==> src/rtl/tdm_pkg.sv <==
// -----------------------------------------------------------------------------
// tdm_pkg
// Shared definitions for the TDM receive path.
//   - tdm_state_e   : lock-machine state encoding (HUNT, LOCKING, LOCKED)
//   - cnt_width()   : width of the slot counter for a given channel count
// -----------------------------------------------------------------------------
package tdm_pkg;

    typedef enum logic [1:0] {
        HUNT    = 2'b00,
        LOCKING = 2'b01,
        LOCKED  = 2'b10
    } tdm_state_e;

    // A single-channel frame still needs a 1-bit counter so the
    // counter logic stays uniform.
    function automatic int cnt_width(input int channels);
        if (channels <= 1) begin
            return 1;
        end
        return $clog2(channels);
    endfunction

endpackage : tdm_pkg

==> src/rtl/tdm_slot_counter.sv <==
// -----------------------------------------------------------------------------
// tdm_slot_counter
// Wrap-around slot position counter for the TDM demultiplexer.
// Ports:
//   clk, rst_n  : clock and asynchronous active-low reset
//   advance     : step to the next slot, wrapping CHANNELS-1 -> 0
//   load_one    : treat the current slot as slot 0, so the next is slot 1
//                 (stays at 0 when CHANNELS = 1)
//   clear       : return to slot 0
//   cnt         : current slot position
//   is_first    : cnt == 0
//   is_last     : cnt == CHANNELS-1
// Priority when several controls are high: clear > load_one > advance.
// -----------------------------------------------------------------------------
module tdm_slot_counter
    import tdm_pkg::*;
#(
    parameter int CHANNELS = 4,
    parameter int CW       = cnt_width(CHANNELS)
) (
    input  logic          clk,
    input  logic          rst_n,
    input  logic          advance,
    input  logic          load_one,
    input  logic          clear,
    output logic [CW-1:0] cnt,
    output logic          is_first,
    output logic          is_last
);

    localparam logic [CW-1:0] LAST_VAL = CW'(CHANNELS - 1);
    localparam logic [CW-1:0] LOAD_VAL = (CHANNELS > 1) ? CW'(1) : '0;

    logic [CW-1:0] cnt_q;
    logic [CW-1:0] cnt_d;

    always_comb begin
        cnt_d = cnt_q;
        if (clear) begin
            cnt_d = '0;
        end else if (load_one) begin
            cnt_d = LOAD_VAL;
        end else if (advance) begin
            cnt_d = (cnt_q == LAST_VAL) ? '0 : cnt_q + CW'(1);
        end
    end

    always_ff @(posedge clk or negedge rst_n) begin
        if (!rst_n) begin
            cnt_q <= '0;
        end else begin
            cnt_q <= cnt_d;
        end
    end

    assign cnt      = cnt_q;
    assign is_first = (cnt_q == '0);
    assign is_last  = (cnt_q == LAST_VAL);

endmodule : tdm_slot_counter

==> src/rtl/tdm_demultiplexer.sv <==
// -----------------------------------------------------------------------------
// tdm_demultiplexer
// Receive side of a TDM slot stream. Acquires frame alignment from FrameSync
// with a HUNT / LOCKING / LOCKED machine and, once locked, copies each slot
// word into that channel's holding register with a one-cycle strobe.
// Ports:
//   Clock, Reset_n : clock, asynchronous active-low reset
//   Enable         : gates slot acceptance; low freezes all state
//   SlotIn         : slot data word
//   SlotValid      : SlotIn / FrameSync valid this cycle
//   FrameSync      : marks slot 0 (qualified by SlotValid)
//   ChanOut        : holding registers, channel k at [k*WIDTH +: WIDTH]
//   ChanStrobe     : bit k pulses when channel k is written
//   FrameDone      : pulses with the write of channel CHANNELS-1
//   Locked         : high while in LOCKED
//   SyncError      : pulses on an alignment error
// All outputs are registered; one cycle of latency from accepted slot.
// -----------------------------------------------------------------------------
module tdm_demultiplexer
    import tdm_pkg::*;
#(
    parameter int CHANNELS    = 4,
    parameter int WIDTH       = 8,
    parameter int LOCK_FRAMES = 2
) (
    input  logic                      Clock,
    input  logic                      Reset_n,
    input  logic                      Enable,
    input  logic [WIDTH-1:0]          SlotIn,
    input  logic                      SlotValid,
    input  logic                      FrameSync,
    output logic [CHANNELS*WIDTH-1:0] ChanOut,
    output logic [CHANNELS-1:0]       ChanStrobe,
    output logic                      FrameDone,
    output logic                      Locked,
    output logic                      SyncError
);

    localparam int CW = cnt_width(CHANNELS);
    localparam int GW = $clog2(LOCK_FRAMES + 1);
    localparam logic [GW-1:0] GOOD_MAX = GW'(LOCK_FRAMES);

    tdm_state_e                state_q,       state_d;
    logic [GW-1:0]             good_q,        good_d;
    logic [CHANNELS*WIDTH-1:0] chan_out_q,    chan_out_d;
    logic [CHANNELS-1:0]       chan_strobe_q, chan_strobe_d;
    logic                      frame_done_q,  frame_done_d;
    logic                      locked_q,      locked_d;
    logic                      sync_error_q,  sync_error_d;

    logic          accept;
    logic          align_err;
    logic          cnt_advance;
    logic          cnt_load_one;
    logic          cnt_clear;
    logic [CW-1:0] cnt;
    logic          cnt_is_first;
    logic          cnt_is_last;

    tdm_slot_counter #(
        .CHANNELS (CHANNELS),
        .CW       (CW)
    ) u_slot_counter (
        .clk      (Clock),
        .rst_n    (Reset_n),
        .advance  (cnt_advance),
        .load_one (cnt_load_one),
        .clear    (cnt_clear),
        .cnt      (cnt),
        .is_first (cnt_is_first),
        .is_last  (cnt_is_last)
    );

    assign accept = Enable & SlotValid;

    // Sync must coincide exactly with slot 0: early sync or missing sync.
    assign align_err = (FrameSync & ~cnt_is_first) | (~FrameSync & cnt_is_first);

    always_comb begin
        state_d       = state_q;
        good_d        = good_q;
        chan_out_d    = chan_out_q;
        chan_strobe_d = '0;
        frame_done_d  = 1'b0;
        sync_error_d  = 1'b0;
        cnt_advance   = 1'b0;
        cnt_load_one  = 1'b0;
        cnt_clear     = 1'b0;

        case (state_q)
            HUNT: begin
                // Only a sync word can start acquisition; everything else is
                // silently discarded while hunting.
                if (accept && FrameSync) begin
                    state_d      = LOCKING;
                    good_d       = '0;
                    cnt_load_one = 1'b1;
                end
            end

            LOCKING, LOCKED: begin
                if (accept) begin
                    if (align_err) begin
                        sync_error_d = 1'b1;
                        good_d       = '0;
                        if (FrameSync) begin
                            // Early sync: re-align on this slot as slot 0.
                            state_d      = LOCKING;
                            cnt_load_one = 1'b1;
                        end else begin
                            state_d   = HUNT;
                            cnt_clear = 1'b1;
                        end
                    end else begin
                        cnt_advance = 1'b1;
                        if (state_q == LOCKED) begin
                            for (int k = 0; k < CHANNELS; k++) begin
                                if (cnt == CW'(k)) begin
                                    chan_out_d[k*WIDTH +: WIDTH] = SlotIn;
                                    chan_strobe_d[k]             = 1'b1;
                                end
                            end
                            frame_done_d = cnt_is_last;
                        end else if (cnt_is_last) begin
                            if (good_q < GOOD_MAX) begin
                                good_d = good_q + GW'(1);
                            end
                            if (good_d == GOOD_MAX) begin
                                state_d = LOCKED;
                            end
                        end
                    end
                end
            end

            default: begin
                state_d   = HUNT;
                good_d    = '0;
                cnt_clear = 1'b1;
            end
        endcase

        locked_d = (state_d == LOCKED);
    end

    always_ff @(posedge Clock or negedge Reset_n) begin
        if (!Reset_n) begin
            state_q       <= HUNT;
            good_q        <= '0;
            chan_out_q    <= '0;
            chan_strobe_q <= '0;
            frame_done_q  <= 1'b0;
            locked_q      <= 1'b0;
            sync_error_q  <= 1'b0;
        end else begin
            state_q       <= state_d;
            good_q        <= good_d;
            chan_out_q    <= chan_out_d;
            chan_strobe_q <= chan_strobe_d;
            frame_done_q  <= frame_done_d;
            locked_q      <= locked_d;
            sync_error_q  <= sync_error_d;
        end
    end

    assign ChanOut    = chan_out_q;
    assign ChanStrobe = chan_strobe_q;
    assign FrameDone  = frame_done_q;
    assign Locked     = locked_q;
    assign SyncError  = sync_error_q;

endmodule : tdm_demultiplexer

==> config.mk <==
export PLATFORM = asap7
export DESIGN_NAME = tdm_demultiplexer
export DESIGN_NICKNAME = d
export VERILOG_FILES = /design/src/rtl/tdm_pkg.sv /design/src/rtl/tdm_slot_counter.sv /design/src/rtl/tdm_demultiplexer.sv
export SDC_FILE = /design/constraint.sdc
export NUM_CORES = 1
export LEC_CHECK = 0
export BUFFER_PORTS_ARGS = -buffer_cell BUFx2_ASAP7_75t_R
export CAP_MARGIN = 40
export CELL_PAD_IN_SITES_DETAIL_PLACEMENT = 0
export CELL_PAD_IN_SITES_GLOBAL_PLACEMENT = 1
export CORE_MARGIN = 1.2
export CORE_UTILIZATION = 43
export CORNER = TC
export DETAILED_ROUTE_END_ITERATION = 8
export PLACE_DENSITY_LB_ADDON = 0.08
export SLEW_MARGIN = 10
export SYNTH_ARGS = -nofsm -noshare
export SYNTH_HDL_FRONTEND = slang
export SYNTH_SLANG_ARGS = --single-unit
==> constraint.sdc <==
# times in ps, capacitances in fF
create_clock -name Clock -period 260 [get_ports Clock]
set_input_delay 39 -clock Clock [delete_from_list [all_inputs] [get_ports Clock]]
set_output_delay 39 -clock Clock [all_outputs]
set_load 10 [all_outputs]
# After elaboration in Yosys (flattened, before gate mapping)
# Cells that the tools add are included.
[op_classes]
addsub = 2
order_cmp = 1
n_eq_ne = 11
mux = 51
n_bitwise = 7
reduce_logical = 10
[op_table]
columns = ["cell", "count"]
rows = [
  ["$mux 2", 21],
  ["$mux 1", 22],
  ["$reduce_and 5->1", 4],
  ["$mux 4", 4],
  ["$eq 2x2->1 const B", 5],
  ["$pmux 2 s2", 2],
  ["$ne 3x3->1 const B", 2],
  ["$add 2x1->2 const B", 2],
  ["$eq 2x1->1 const B", 2],
  ["$logic_not 2->1", 2],
  ["$ne 2x2->1 const B", 2],
  ["$pmux 1 s2", 2],
  ["$reduce_and 4->1", 1],
  ["$and 1x1->1", 3],
  ["$not 1->1", 3],
  ["$reduce_bool 3->1", 1],
  ["$lt 2x2->1 const B", 1],
  ["$reduce_or 2->1", 1],
  ["$logic_and 1x1->1", 1],
  ["$or 1x1->1", 1],
]
[totals]
regBits = 45
out_inout_bits = 39
word_cells = 93

# Logic depth before layout (Yosys ltp)
# Gate-level depths: netlist of run 1.
[logic_depth]
ltp_word = 15
mapped_depth = 8
depth_no_buf = 6

# Cells and area by module
# A second synthesis of run 1 with hierarchy kept.
[unflattened]
cells_unflattened = 218
area_unflattened_um2 = 31.332
[by_module_without_submodules]
columns = ["module", "instances", "cells_each", "area_each_um2", "seq_area_each_um2"]
rows = [
  ["tdm_demultiplexer", 1, 203, 29.524, 15.921],
  ["tdm_slot_counter", 1, 15, 1.808, 0.758],
]

# Worst setup path after synthesis of run 1
# Ideal clock, no wire load.
[synth_path]
path_kind = "register to register"
startpoint = "reg state_q[0]"
endpoint = "reg good_q[0]"
setup_time_ps = 28.4
t_arrival_ps = 224.9
path_slack_ps = 6.7
path_stages_with_launch = 5
n_path_buf = 0
synth_period_minus_slack_ps = 253.3
cell_sequence = "DFFASRHQNx1 > XOR2x2 > OA211x2 > OR5x1 > OAI21x1"
[synth_via]
elab_chain_cells = 4
word_cells_on_any_way = 10
[synth_rtl]
columns = ["item", "line_no", "rtl"]
rows = [
  ["from (decl)", "tdm_demultiplexer.sv:43", "tdm_state_e state_q, state_d;"],
  ["from (signal assigned)", "tdm_demultiplexer.sv:156", "state_q <= state_d;"],
  ["$eq 2x2->1 or $eq 2x1->1 (tied branches)", "tdm_demultiplexer.sv:90, tdm_demultiplexer.sv:116", ""],
  ["$reduce_or 2->1", "tdm_demultiplexer.sv:90", "case (state_q)"],
  ["$ne 3x3->1 (no source line) or $ne 2x2->1 (tied branches)", "-", ""],
  ["$reduce_and 4->1 (no source line)", "-", ""],
  ["to (signal assigned)", "tdm_demultiplexer.sv:157", "good_q <= good_d;"],
  ["to (decl)", "tdm_demultiplexer.sv:44", "logic [GW-1:0] good_q, good_d;"],
]
# Several ways; a longest one is shown, not always the timed one.
# A chain may end at the register's enable or synchronous reset.

# Worst setup path in the final report of run 1
[layout_path]
startpoint = "reg u_slot_counter.cnt_q[1] (netlist: u_slot_counter.cnt[1])"
endpoint = "reg chan_out_q[8] (netlist: ChanOut[8])"
[layout_via]
elab_chain_cells = 6
word_cells_on_any_way = 8
[layout_rtl]
columns = ["item", "line_no", "rtl"]
rows = [
  ["from (decl)", "tdm_slot_counter.sv:34", "logic [CW-1:0] cnt_q;"],
  ["from (signal assigned)", "tdm_slot_counter.sv:52", "cnt_q <= cnt_d;"],
  ["$logic_not 2->1", "tdm_slot_counter.sv:57", "assign is_first = (cnt_q == '0);"],
  ["$not 1->1", "tdm_demultiplexer.sv:77", "assign align_err = (FrameSync & ~cnt_is_first) | (~FrameSync & cnt_is_first);"],
  ["$and 1x1->1", "tdm_demultiplexer.sv:77", ""],
  ["$or 1x1->1", "tdm_demultiplexer.sv:77", ""],
  ["$not 1->1 (no source line)", "-", ""],
  ["$reduce_and 5->1 (no source line) (*)", "-", ""],
  ["to (signal assigned)", "tdm_demultiplexer.sv:158", "chan_out_q <= chan_out_d;"],
  ["to (decl)", "tdm_demultiplexer.sv:45", "logic [CHANNELS*WIDTH-1:0] chan_out_q, chan_out_d;"],
]
# Every way passes the cells marked *; elsewhere a longest branch is shown, timed or not.

==> flow_metrics.env, run 1 <==
export IMPL_status="finished, final reports clean"
export IMPL_cts_tree="built"
export IMPL_cts_made_buffers=5
export IMPL_hpwl_um=455.6
export IMPL_cellLeakagePower_uw=0.03034
export IMPL_synth_seq_cells=43
export IMPL_cts_root_buf="BUFx2"
export IMPL_path_clk_slew_ps=40
export IMPL_netlist_area_um2=30.53
export IMPL_synth_comb_area_leader="simple AND/OR/NAND/NOR gates"
export IMPL_postCtsSetupBuffers=0
export IMPL_drc_errors=0
export IMPL_cp_top_family="flip-flops"
export IMPL_worst_slew_pin_slew_ps=192.9
export IMPL_seqPwrFrac=0.359
export IMPL_worst_r2r_path_depth=5
export IMPL_syn_inst=210
export IMPL_synth_compound_area_frac=0.1457
export IMPL_place_gp_congestion=0.5427
export IMPL_die_h_um=10.83
export IMPL_first_pass_iters=2
export IMPL_power_total_uw=441.1
export IMPL_yosysUniqueCellTypes=32
export IMPL_timing_rr_start="u_slot_counter.cnt[1]$_DFFE_PN0P_"
export IMPL_drtIter0Drc=54
export IMPL_cts_sinks=43
export IMPL_critPathBufInv=3
export IMPL_clockPowerShare=0.250
export IMPL_yosysSeqAreaShare=0.5339
export IMPL_hold_viol_final=0
export IMPL_max_freq_mhz=3908
export IMPL_swShare=0.3929
export IMPL_fin_crit_sh=0.9841
export IMPL_fp_coreArea_um2=67.80
export IMPL_cp_max_fo=9
export IMPL_start_util=0.4503
export IMPL_io_pins=52
export IMPL_finalMaxSlewViolations=0
export IMPL_ctsHoldBuffers=0
export IMPL_syn_mean_instance_area_um2=0.1454
export IMPL_holdPathEnd="ChanOut[3]$_DFFE_PN0P_"
export IMPL_cp_cell_sequence="BUFx3 -> INVx2 -> OR5x2 -> INVx3 -> AO21x2"
export IMPL_cp_required_ps=299
export IMPL_combPwrFrac=0.391
export IMPL_regArea_um2=16.30
export IMPL_num_vias=2092
export IMPL_diodes=0
export IMPL_clk_path_buf_depth=2
export IMPL_grt_pass1_wl_um=939
export IMPL_cts_htree_levels=2
export IMPL_switchingPower_uw=173.3
export IMPL_hp_class="input pin to flip-flop"
export IMPL_peakVddDrop_v=0.003006
export IMPL_die_x_um=10.83
export IMPL_ant_nets=0
export IMPL_synth_warnings=1
export IMPL_p_per_area_nw_per_um2=11470
export IMPL_critical_path_max_stage_delay_ps=78
export IMPL_port_buffers=51
export IMPL_startpoint_type="flip-flop"
export IMPL_drt_total_wl_um=592
export IMPL_crit_arrival_ps=295
export IMPL_multi_input_area_um2=10.75
export IMPL_dp_slack_ps=0.4785
export IMPL_rsz0062_at_grt="true"
export IMPL_synth_xor_area_share=0.01624
export IMPL_finalWorstSetupSlack_ps=4.122
export IMPL_routedWlPerCell_um=1.596
export IMPL_r2r_setup_slack_ps=4
export IMPL_wl_m2_um=219
export IMPL_skew_ps=6.243
export IMPL_grt_max_degree=44
export IMPL_drv_cap=0
export IMPL_intPower_uw=267.7
export IMPL_hold_depth=2
export IMPL_endpoint_kind="flip-flop"
export IMPL_fin_nets=324
export IMPL_route_m4_wl_um=54
export IMPL_timing_rr_end="ChanOut[8]$_DFFE_PN0P_"
export IMPL_wl_m3_um=294
export IMPL_grt_pass1_vias=1995
export IMPL_yosys_area_share_simple=0.1882
export IMPL_hp_start="SlotIn[3]"
export IMPL_drive_gt1_frac=0.4823
export IMPL_slowest_stage="DFFASRHQNx1"
export IMPL_fillCellCount=405
export IMPL_layout_min_cycle_time_ps=255.9
export IMPL_grt_usage=0.06545
export IMPL_path_class="flip-flop to flip-flop"
export IMPL_grt_overflow_total=0
export IMPL_syn2layout_area_growth_pct=25.93
export IMPL_vias_per_cell=5.639
export IMPL_synth_fa_ha_area_frac=0
export IMPL_maxSlewHeadroom=0.3971
export IMPL_die_area_um2=117.2
export IMPL_clock_latency_ps=55
export IMPL_core_rowCount=30
export IMPL_setup_viol=0
cell usage in the layout (no fill, tap or decap), types with 2 or more instances in the layout:
master | synthesis | routed
NAND2x2 | 3 | 3
OR5x2 | 0 | 2
INVx5 | 2 | 2
OAI21x1 | 2 | 2
TIEHIx1 | 1 | 43
AND2x2 | 33 | 33
OR3x1 | 6 | 6
INVx3 | 3 | 3
NOR2x1 | 2 | 2
DFFASRHQNx1 | 43 | 43
OA21x2 | 4 | 4
OR2x2 | 4 | 4
AO21x1 | 11 | 11
BUFx3 | 2 | 10
INVx1 | 44 | 42
NAND2x1 | 4 | 4
OR5x1 | 4 | 2
INVx2 | 1 | 3
OA211x2 | 2 | 2
AO21x2 | 21 | 21
BUFx2 | 1 | 56
metrics by stage:
step / std cells / hold slack, ps / setup TNS (ps) / area [um2] / utilization
CTS: 371 / 2.953 / 0 / 38.39 / 0.5662
global route: 371 / 0.9393 / -2.484 / 38.45 / 0.5671
floorplan: 252 / 17.84 / 0 / 32.37 / -
global placement: 364 / 66.19 / 0 / 37.62 / 0.5548
finish: 371 / 2.834 / 0 / 38.45 / 0.5671
detailed placement: 364 / 66.33 / 0 / 37.62 / 0.5548
flip-flops by register name (all words and copies together) (netlist names):
signal	flops
ChanOut	32
ChanStrobe	4
good_q	2
u_slot_counter.cnt	2
Locked	1
SyncError	1
state_q	1
repair_timing:
item                                    in CTS  in global routing
pin swaps                                    0                  7
endpoints found under the setup margin      15                 24
resized for setup                            2                  4
cloned                                       0                  0
power by group through the flow:
stage	logic (uW)	registers [uW]	clock network [uW]
floorplan	137	161	0
global placement	170	163	0
detailed placement	171	163	0
CTS	171	158	112
global route	181	160	117
finish	173	158	110
worst max-delay path by stage:
stage / from / end / slack [ps] / depth (start not counted)
3_5_place_dp: Locked$_DFF_PN0_ / ChanOut[13]$_DFFE_PN0P_ / 0.5 / 5
5_1_grt: u_slot_counter.cnt[1]$_DFFE_PN0P_ / ChanOut[8]$_DFFE_PN0P_ / -1 / 5
3_3_place_gp: Locked$_DFF_PN0_ / good_q[0]$_DFFE_PN0P_ / 2 / 5
2_1_floorplan: state_q[0]$_DFF_PN0_ / good_q[0]$_DFFE_PN0P_ / 7 / 4
6_report: u_slot_counter.cnt[1]$_DFFE_PN0P_ / ChanOut[8]$_DFFE_PN0P_ / 4 / 5
4_1_cts: Locked$_DFF_PN0_ / ChanOut[13]$_DFFE_PN0P_ / 2 / 5
cells in the mapped netlist:
| cell | number | area share |
|---|---|---|
| OA211x2 | 2 | 0.0076 |
| DFFASRHQNx1 | 43 | 0.53 |
| TIEHIx1 | 1 | 0.0014 |
| NAND2x1 | 4 | 0.011 |
| XOR2x2 | 1 | 0.0053 |
| OR5x1 | 4 | 0.015 |
| AND4x1 | 2 | 0.0067 |
| AO33x2 | 1 | 0.0048 |
| OR2x2 | 4 | 0.011 |
| AND3x1 | 1 | 0.0029 |
| OAI21x1 | 2 | 0.0076 |
| AOI211x1 | 1 | 0.0057 |
| BUFx4f | 1 | 0.0038 |
| BUFx2 | 1 | 0.0024 |
| OR3x1 | 6 | 0.017 |
| BUFx6f | 5 | 0.024 |
| AO21x2 | 21 | 0.070 |
| XNOR2x1 | 1 | 0.0057 |
| NOR2x1 | 2 | 0.0057 |
| AOI22x1 | 1 | 0.0048 |
| AO21x1 | 11 | 0.032 |
| INVx1 | 44 | 0.063 |
| BUFx3 | 2 | 0.0057 |
| NAND3x1 | 1 | 0.0053 |
| NAND2x2 | 3 | 0.014 |
| AND2x2 | 33 | 0.095 |
| OA21x2 | 4 | 0.013 |
| INVx2 | 1 | 0.0019 |
| XNOR2x2 | 1 | 0.0053 |
| INVx5 | 2 | 0.0067 |
| OR4x1 | 1 | 0.0033 |
| INVx3 | 3 | 0.0072 |
cell type report:
class	count	share of cell area
sequential	43	0.4240
multi-input combinational	107	0.2795
timing repair buffer	61	0.1195
inverter	50	0.06333
tie	43	0.04892
tap	60	0.04551
clock buffer	7	0.01934
routing by layer:
metal / vias up / track usage / part of all wire
M6: 0 / 0 / 0
M1: 802 / - / -
M7: - / 0 / 0
M3: 108 / 0.1358 / 0.50
M5: 0 / 0.02191 / 0.039
M4: 31 / 0.02325 / 0.091
M2: 1151 / 0.1379 / 0.37
kinds of logic after synthesis:
kind of cell           count (synthesis)
AO/OA/AOI/OAI                         43
flip-flops                            43
AND/OR/NAND/NOR                       61
other                                  1
XOR/XNOR                               3
buffers and inverters                 59
No activity file was read; power rests on OpenSTA's default activity.
==> inputs of run 2 (changes only) <==
--- a/config.mk
+++ b/config.mk
@@ -10,11 +10,13 @@
 export CELL_PAD_IN_SITES_DETAIL_PLACEMENT = 0
 export CELL_PAD_IN_SITES_GLOBAL_PLACEMENT = 1
 export CORE_MARGIN = 1.2
-export CORE_UTILIZATION = 43
+export CORE_UTILIZATION = 44
 export CORNER = TC
 export DETAILED_ROUTE_END_ITERATION = 8
 export PLACE_DENSITY_LB_ADDON = 0.08
 export SLEW_MARGIN = 10
 export SYNTH_ARGS = -nofsm -noshare
 export SYNTH_HDL_FRONTEND = slang
+export SYNTH_HIERARCHICAL = 1
+export SYNTH_MINIMUM_KEEP_SIZE = 0
 export SYNTH_SLANG_ARGS = --single-unit
==> flow_metrics.env, run 2 <==
export IMPL_status="finished, final reports clean"
export IMPL_syn_inst=218
export IMPL_fin_area_um2=40.08
export IMPL_seqPwrFrac=0.322
export IMPL_clock_latency_ps=54
export IMPL_final_cell_mix="BUFx2 (57), INVx1 (52), DFFASRHQNx1 (44), TIEHIx1 (44), AND3x1 (29)"
export IMPL_combPwrFrac=0.458
export IMPL_max_freq_mhz=3866
export IMPL_intPower_uw=275.3
export IMPL_grt_use_m4=0.01895
export IMPL_yosys_top_cells_area="DFFASRHQNx1 (53%), AND3x1 (8.1%), INVx1 (7.3%)"
export IMPL_cts_sinks=44
export IMPL_cts_tree="built"
export IMPL_grt_overflow_total=0
export IMPL_ant_nets=0
export IMPL_swShare=0.4203
export IMPL_diodes=0
export IMPL_synthTopCellsByCount="INVx1 (52), DFFASRHQNx1 (44), AND3x1 (29), AO21x1 (15), OR3x1 (12)"
export IMPL_hpwl_um=462.8
export IMPL_hold_viol_final=0
export IMPL_yosysMostFrequentCell="INVx1"
export IMPL_fillCellCount=404
export IMPL_setup_viol=0
export IMPL_async_reset_ff_frac=1.000
export IMPL_die_h_um=10.84
export IMPL_vias_per_cell=5.598
export IMPL_cp_cell_sequence="AND2x2 -> BUFx3 -> XOR2x2 -> OR5x2 -> OR3x1 -> OA21x2"
export IMPL_cts_root_buf="BUFx2"
export IMPL_path_class="flip-flop to flip-flop"
export IMPL_netlist_area_um2=31.33
export IMPL_drc_errors=0
export IMPL_clockPowerShare=0.220
export IMPL_yosysTopAreaCellShare=0.5323
export IMPL_yosysUniqueCellTypes=34
export IMPL_fin_crit_sh=0.9948
export IMPL_clk_path_buf_depth=2
export IMPL_drv_cap=0
export IMPL_finalMaxSlewViolations=0
export IMPL_cts_made_buffers=5
export IMPL_cp_required_ps=312
export IMPL_die_area_um2=117.5
export IMPL_p_per_area_nw_per_um2=11850
export IMPL_drive_gt1_frac=0.3567
export IMPL_route_m4_wl_um=40
export IMPL_hp_class="input pin to asynchronous set/reset pin"
export IMPL_yosysTopAreaCell="DFFASRHQNx1"
export IMPL_drt_total_wl_um=607
export IMPL_synth_seq_cells=44
export IMPL_grt_max_degree=45
export IMPL_die_x_um=10.84
export IMPL_first_pass_iters=4
export IMPL_peakVddDrop_v=0.003502
export IMPL_cp_max_fo=8
export IMPL_switchingPower_uw=199.6
export IMPL_crit_arrival_ps=311
export IMPL_grt_pass1_wl_um=997
export IMPL_drtIter0Drc=85
export IMPL_final_common_cell="BUFx2"
export IMPL_wl_m2_um=247
export IMPL_largest_register_ffs=32
export IMPL_syn_mean_instance_area_um2=0.1437
export IMPL_port_buffers=51
export IMPL_grt_pass1_vias=2013
export IMPL_yosysSeqAreaShare=0.5323
export IMPL_place_gp_congestion=0.5354
export IMPL_critPathBufInv=1
export IMPL_start_util=0.4621
export IMPL_io_pins=52
export IMPL_fp_coreArea_um2=67.80
export IMPL_fin_nets=340
export IMPL_grt_m2_usage=0.1460
export IMPL_grt_usage=0.06501
export IMPL_cts_htree_levels=2
export IMPL_maxSlewHeadroom=0.3911
export IMPL_slowest_stage="DFFASRHQNx1"
export IMPL_layout_min_cycle_time_ps=258.6
export IMPL_skew_ps=4.714
export IMPL_placed_area_um2=39.03
export IMPL_syn2layout_area_growth_pct=27.92
export IMPL_num_vias=2172
export IMPL_wl_m3_um=287
export IMPL_path_clk_slew_ps=40
export IMPL_worst_slew_pin_slew_ps=194.9
export IMPL_routedWlPerCell_um=1.564
export IMPL_rsz0062_at_grt="true"
export IMPL_startpoint_type="flip-flop"
export IMPL_cellLeakagePower_uw=0.03151
export IMPL_setup_tns_ps=0
export IMPL_critical_path_max_stage_delay_ps=66
export IMPL_endpoint_kind="flip-flop"
export IMPL_cp_top_family="simple AND/OR/NAND/NOR gates"
export IMPL_power_total_uw=474.9
export IMPL_busiest_layer="M2"
export IMPL_finish_utilization=0.5912
export IMPL_core_rowCount=30
export IMPL_synth_ff_type="DFFASRHQNx1"
export IMPL_grt_use_m3=0.1277
export IMPL_synth_warnings=33
run 2: cell count changes in the layout (fill, tap and decap cells not counted), sizes merged, moves of 6 or more:
cell,previous run,this run
AND2,33,5
AND3,1,29
AO21,32,24
INV,50,57
BUF,68,74
OR3,6,12
run 2: layout make-up:
type / instances / area [um2] / area share
tap: 60 / 1.750 / 0.04365
timing repair buffer: 67 / 5.234 / 0.1306
clock buffer: 7 / 0.6415 / 0.01601
multi-input combinational: 109 / 11.24 / 0.2805
inverter: 56 / 2.537 / 0.06330
tie: 44 / 1.925 / 0.04802
sequential: 44 / 16.68 / 0.4162
clock inverter: 1 / 0.07290 / 0.001819
run 2: per-layer routing:
metal,vias to the layer above,share of wire
M4,36,0.066
M3,111,0.47
M2,1159,0.41
M1,866,-
M7,-,0
M6,0,0
M5,0,0.051
run 2: per-stage QoR:
| step | hold slack [ps] | setup slack, ps | instances |
|---|---|---|---|
| floorplan | 17.84 | -25.64 | 260 |
| global placement | 58.32 | 4.979 | 377 |
| detailed placement | 58.87 | 3.960 | 377 |
| CTS | 15.16 | -0.03603 | 385 |
| global route | 13.76 | -6.458 | 388 |
| finish | 13.86 | 1.357 | 388 |
run 2: timing repair:
| action | 4_1_cts | 5_1_grt |
|---|---|---|
| gates resized for setup | 0 | 2 |
| setup endpoints to repair | 10 | 28 |
| hold buffers | 0 | 0 |
| setup buffers | 0 | 3 |
| pin swaps | 1 | 3 |
run 2: power by group through the flow:
| stage | logic [uW] | registers, uW | clock network (uW) |
|---|---|---|---|
| 2_1_floorplan | 168 | 159 | 0 |
| 6_report | 218 | 153 | 104 |
| 5_1_grt | 230 | 154 | 111 |
| 3_5_place_dp | 213 | 158 | 0 |
| 3_3_place_gp | 213 | 158 | 0 |
| 4_1_cts | 214 | 153 | 106 |
run 2: cells by family (layout without fill, tap and decap cells):
| group | after synthesis | after routing | share of synthesized area |
|---|---|---|---|
| simple gates | 64 | 64 | 0.2001 |
| buf+inv | 63 | 131 | 0.1084 |
| flops | 44 | 44 | 0.5323 |
| compound gates | 38 | 38 | 0.1219 |
| xor+xnor | 5 | 5 | 0.02606 |
| fa+ha+maj | 2 | 2 | 0.008376 |
| other cells | 2 | 44 | 0.002792 |
run 2: final timing paths:
kind	start	end	slack (ps)	depth (start not counted)
setup / recovery	u_slot_counter/cnt[1]$_DFFE_PN0P_	ChanOut[1]$_DFFE_PN0P_	1	6
hold / removal	Reset_n	ChanOut[20]$_DFFE_PN0P_	14	1
setup reg to reg	u_slot_counter/cnt[1]$_DFFE_PN0P_	ChanOut[1]$_DFFE_PN0P_	1	6
hold reg to reg	ChanOut[25]$_DFFE_PN0P_	ChanOut[25]$_DFFE_PN0P_	55	1
max in group asynchronous	Reset_n	ChanStrobe[1]$_DFF_PN0_	204	1
min in group Clock	SlotIn[3]	ChanOut[11]$_DFFE_PN0P_	16	3
run 2: worst reg2reg max path, delay by kind of cell (launching register included):
kind / cells / stage delay (ps)
buffers and inverters: 1 / 20
xor gates and xnor gates: 1 / 29
and+or+nand+nor: 3 / 124
AOI/OAI and AO/OA: 1 / 18
DFF: 1 / 66
==> inputs of run 3 (changes only) <==
==> constraint.sdc (replaced) <==
# times in ps, capacitances in fF
create_clock -name Clock -period 260 [get_ports Clock]
set_input_delay 26 -clock Clock [delete_from_list [all_inputs] [get_ports Clock]]
set_output_delay 26 -clock Clock [all_outputs]
set_load 10 [all_outputs]
==> flow_metrics.env, run 3 (same netlist as run 2, synthesis figures left out) <==
export IMPL_routedWlPerCell_um=1.618
export IMPL_clockPowerShare=0.222
export IMPL_crit_arrival_ps=317
export IMPL_route_m4_wl_um=43
export IMPL_wl_m3_um=313
export IMPL_worst_r2r_path_depth=6
export IMPL_finalWorstSetupSlack_ps=-3.235
export IMPL_clk_path_buf_depth=2
export IMPL_grt_max_degree=45
export IMPL_hp_class="input pin to asynchronous set/reset pin"
export IMPL_cts_sinks=44
export IMPL_endpoint_kind="flip-flop"
export IMPL_layout_min_cycle_time_ps=263.2
export IMPL_cellLeakagePower_uw=0.03145
export IMPL_grt_overflow_total=0
export IMPL_cts_tree="built"
export IMPL_ant_nets=0
export IMPL_core_rowCount=30
export IMPL_cts_made_buffers=5
export IMPL_hold_ws_ps=2.620
export IMPL_seqPwrFrac=0.322
export IMPL_dp_cells=376
export IMPL_fin_crit_sh=1.012
export IMPL_startpoint="u_slot_counter/cnt[1]$_DFFE_PN0P_"
export IMPL_path_class="flip-flop to flip-flop"
export IMPL_die_h_um=10.84
export IMPL_io_pins=52
export IMPL_vias_per_cell=5.685
export IMPL_diodes=0
export IMPL_startpoint_type="flip-flop"
export IMPL_drv_cap=0
export IMPL_skew_ps=5.278
export IMPL_first_pass_iters=3
export IMPL_setup_viol=4
export IMPL_place_gp_congestion=0.5307
export IMPL_hold_viol_final=0
export IMPL_peakVddDrop_v=0.004006
export IMPL_drtIter0Drc=49
export IMPL_path_clk_slew_ps=40
export IMPL_fp_coreArea_um2=67.80
export IMPL_fin_nets=339
export IMPL_cts_root_buf="BUFx2"
export IMPL_final_cell_mix="BUFx2 (57), INVx1 (52), DFFASRHQNx1 (44), TIEHIx1 (44), AND3x1 (28)"
export IMPL_grt_pass1_wl_um=1022
export IMPL_cp_max_fo=8
export IMPL_drc_errors=0
export IMPL_syn2layout_area_growth_pct=27.69
export IMPL_power_total_uw=475.4
export IMPL_regArea_um2=16.68
export IMPL_worst_slew_pin_slew_ps=196.9
export IMPL_maxSlewHeadroom=0.3846
export IMPL_multi_input_area_um2=11.26
export IMPL_finalNonFillerCells=387
export IMPL_cts_htree_levels=2
export IMPL_switchingPower_uw=202.9
export IMPL_swShare=0.4269
export IMPL_wl_m2_um=238
export IMPL_max_freq_mhz=3799
export IMPL_timing_rr_start="u_slot_counter/cnt[1]$_DFFE_PN0P_"
export IMPL_status="complete, but fails checks"
export IMPL_finalMaxSlewViolations=0
export IMPL_drive_gt1_frac=0.3578
export IMPL_violations="setup timing"
export IMPL_ctsHoldBuffers=0
export IMPL_grt_pass1_vias=2090
export IMPL_grt_usage=0.06643
export IMPL_p_per_area_nw_per_um2=11880
export IMPL_drt_total_wl_um=626
export IMPL_start_util=0.4621
export IMPL_largest_register_ffs=32
export IMPL_rsz0062_at_grt="true"
export IMPL_combPwrFrac=0.456
export IMPL_die_x_um=10.84
export IMPL_intPower_uw=272.4
export IMPL_cp_required_ps=314
export IMPL_die_area_um2=117.5
export IMPL_num_vias=2200
export IMPL_port_buffers=51
export IMPL_hpwl_um=477.3
export IMPL_clock_latency_ps=55
export IMPL_final_common_cell="BUFx2"
export IMPL_fillCellCount=420
## run 3: cell count changes in the layout (fill, tap and decap cells not counted), sizes merged
| cell | change |
|---|---|
| BUF | -1 |
## run 3: final cells by class
class	instances	share of cell area
clock buffers	7	0.01603
clock inverters	1	0.001822
inverters	56	0.06341
multi-input cells	109	0.2813
flip-flops and latches	44	0.4169
well taps	60	0.04373
tie cells	44	0.04810
repair buffers	66	0.1286
## run 3: worst max-delay path, stage by stage (launching register included)
cell	delay, ps
DFFASRHQNx1	68
AND2x2	30
BUFx3	20
XOR2x2	30
OR5x2	62
OR3x1	34
OA21x2	18
## run 3: routing by layer
layer	vias up	track usage	share of wire
M5	0	0.02580	0.048
M1	864	-	-
M4	35	0.01795	0.069
M3	111	0.1364	0.50
M6	0	0	0
M2	1190	0.1436	0.38
M7	-	0	0
## run 3: final timing paths
path / endpoint / slack [ps]
setup / recovery: ChanOut[6]$_DFFE_PN0P_ / -3
hold / removal: ChanOut[20]$_DFFE_PN0P_ / 3
setup reg to reg: ChanOut[6]$_DFFE_PN0P_ / -3
hold reg to reg: ChanOut[25]$_DFFE_PN0P_ / 56
max in group asynchronous: u_slot_counter/cnt[1]$_DFFE_PN0P_ / 217
min in group Clock: ChanOut[27]$_DFFE_PN0P_ / 3
## run 3: stage by stage
stage	TNS, ps	area [um2]	utilization	worst slack (ps)
CTS	-19.10	39.75	0.5862	-3.874
detailed placement	-9.335	38.94	0.5744	-1.600
floorplan	-521.7	33.18	-	-25.64
global placement	0	38.94	0.5744	2.256
global route	-132.8	40.01	0.5901	-8.802
finish	-11.15	40.01	0.5901	-3.235
## run 3: what timing repair did
action,CTS,global route
setup buffers,1,2
pin swaps,2,2
setup endpoints to repair,20,37
resized for setup,0,3
## run 3: power groups by stage
stage / Clock (uW) / Combinational, uW / Sequential, uW
after floorplan: 0 / 168 / 159
after global placement: 0 / 210 / 158
after detailed placement: 0 / 211 / 158
after CTS: 107 / 215 / 153
after global routing: 112 / 227 / 155
final: 106 / 217 / 153
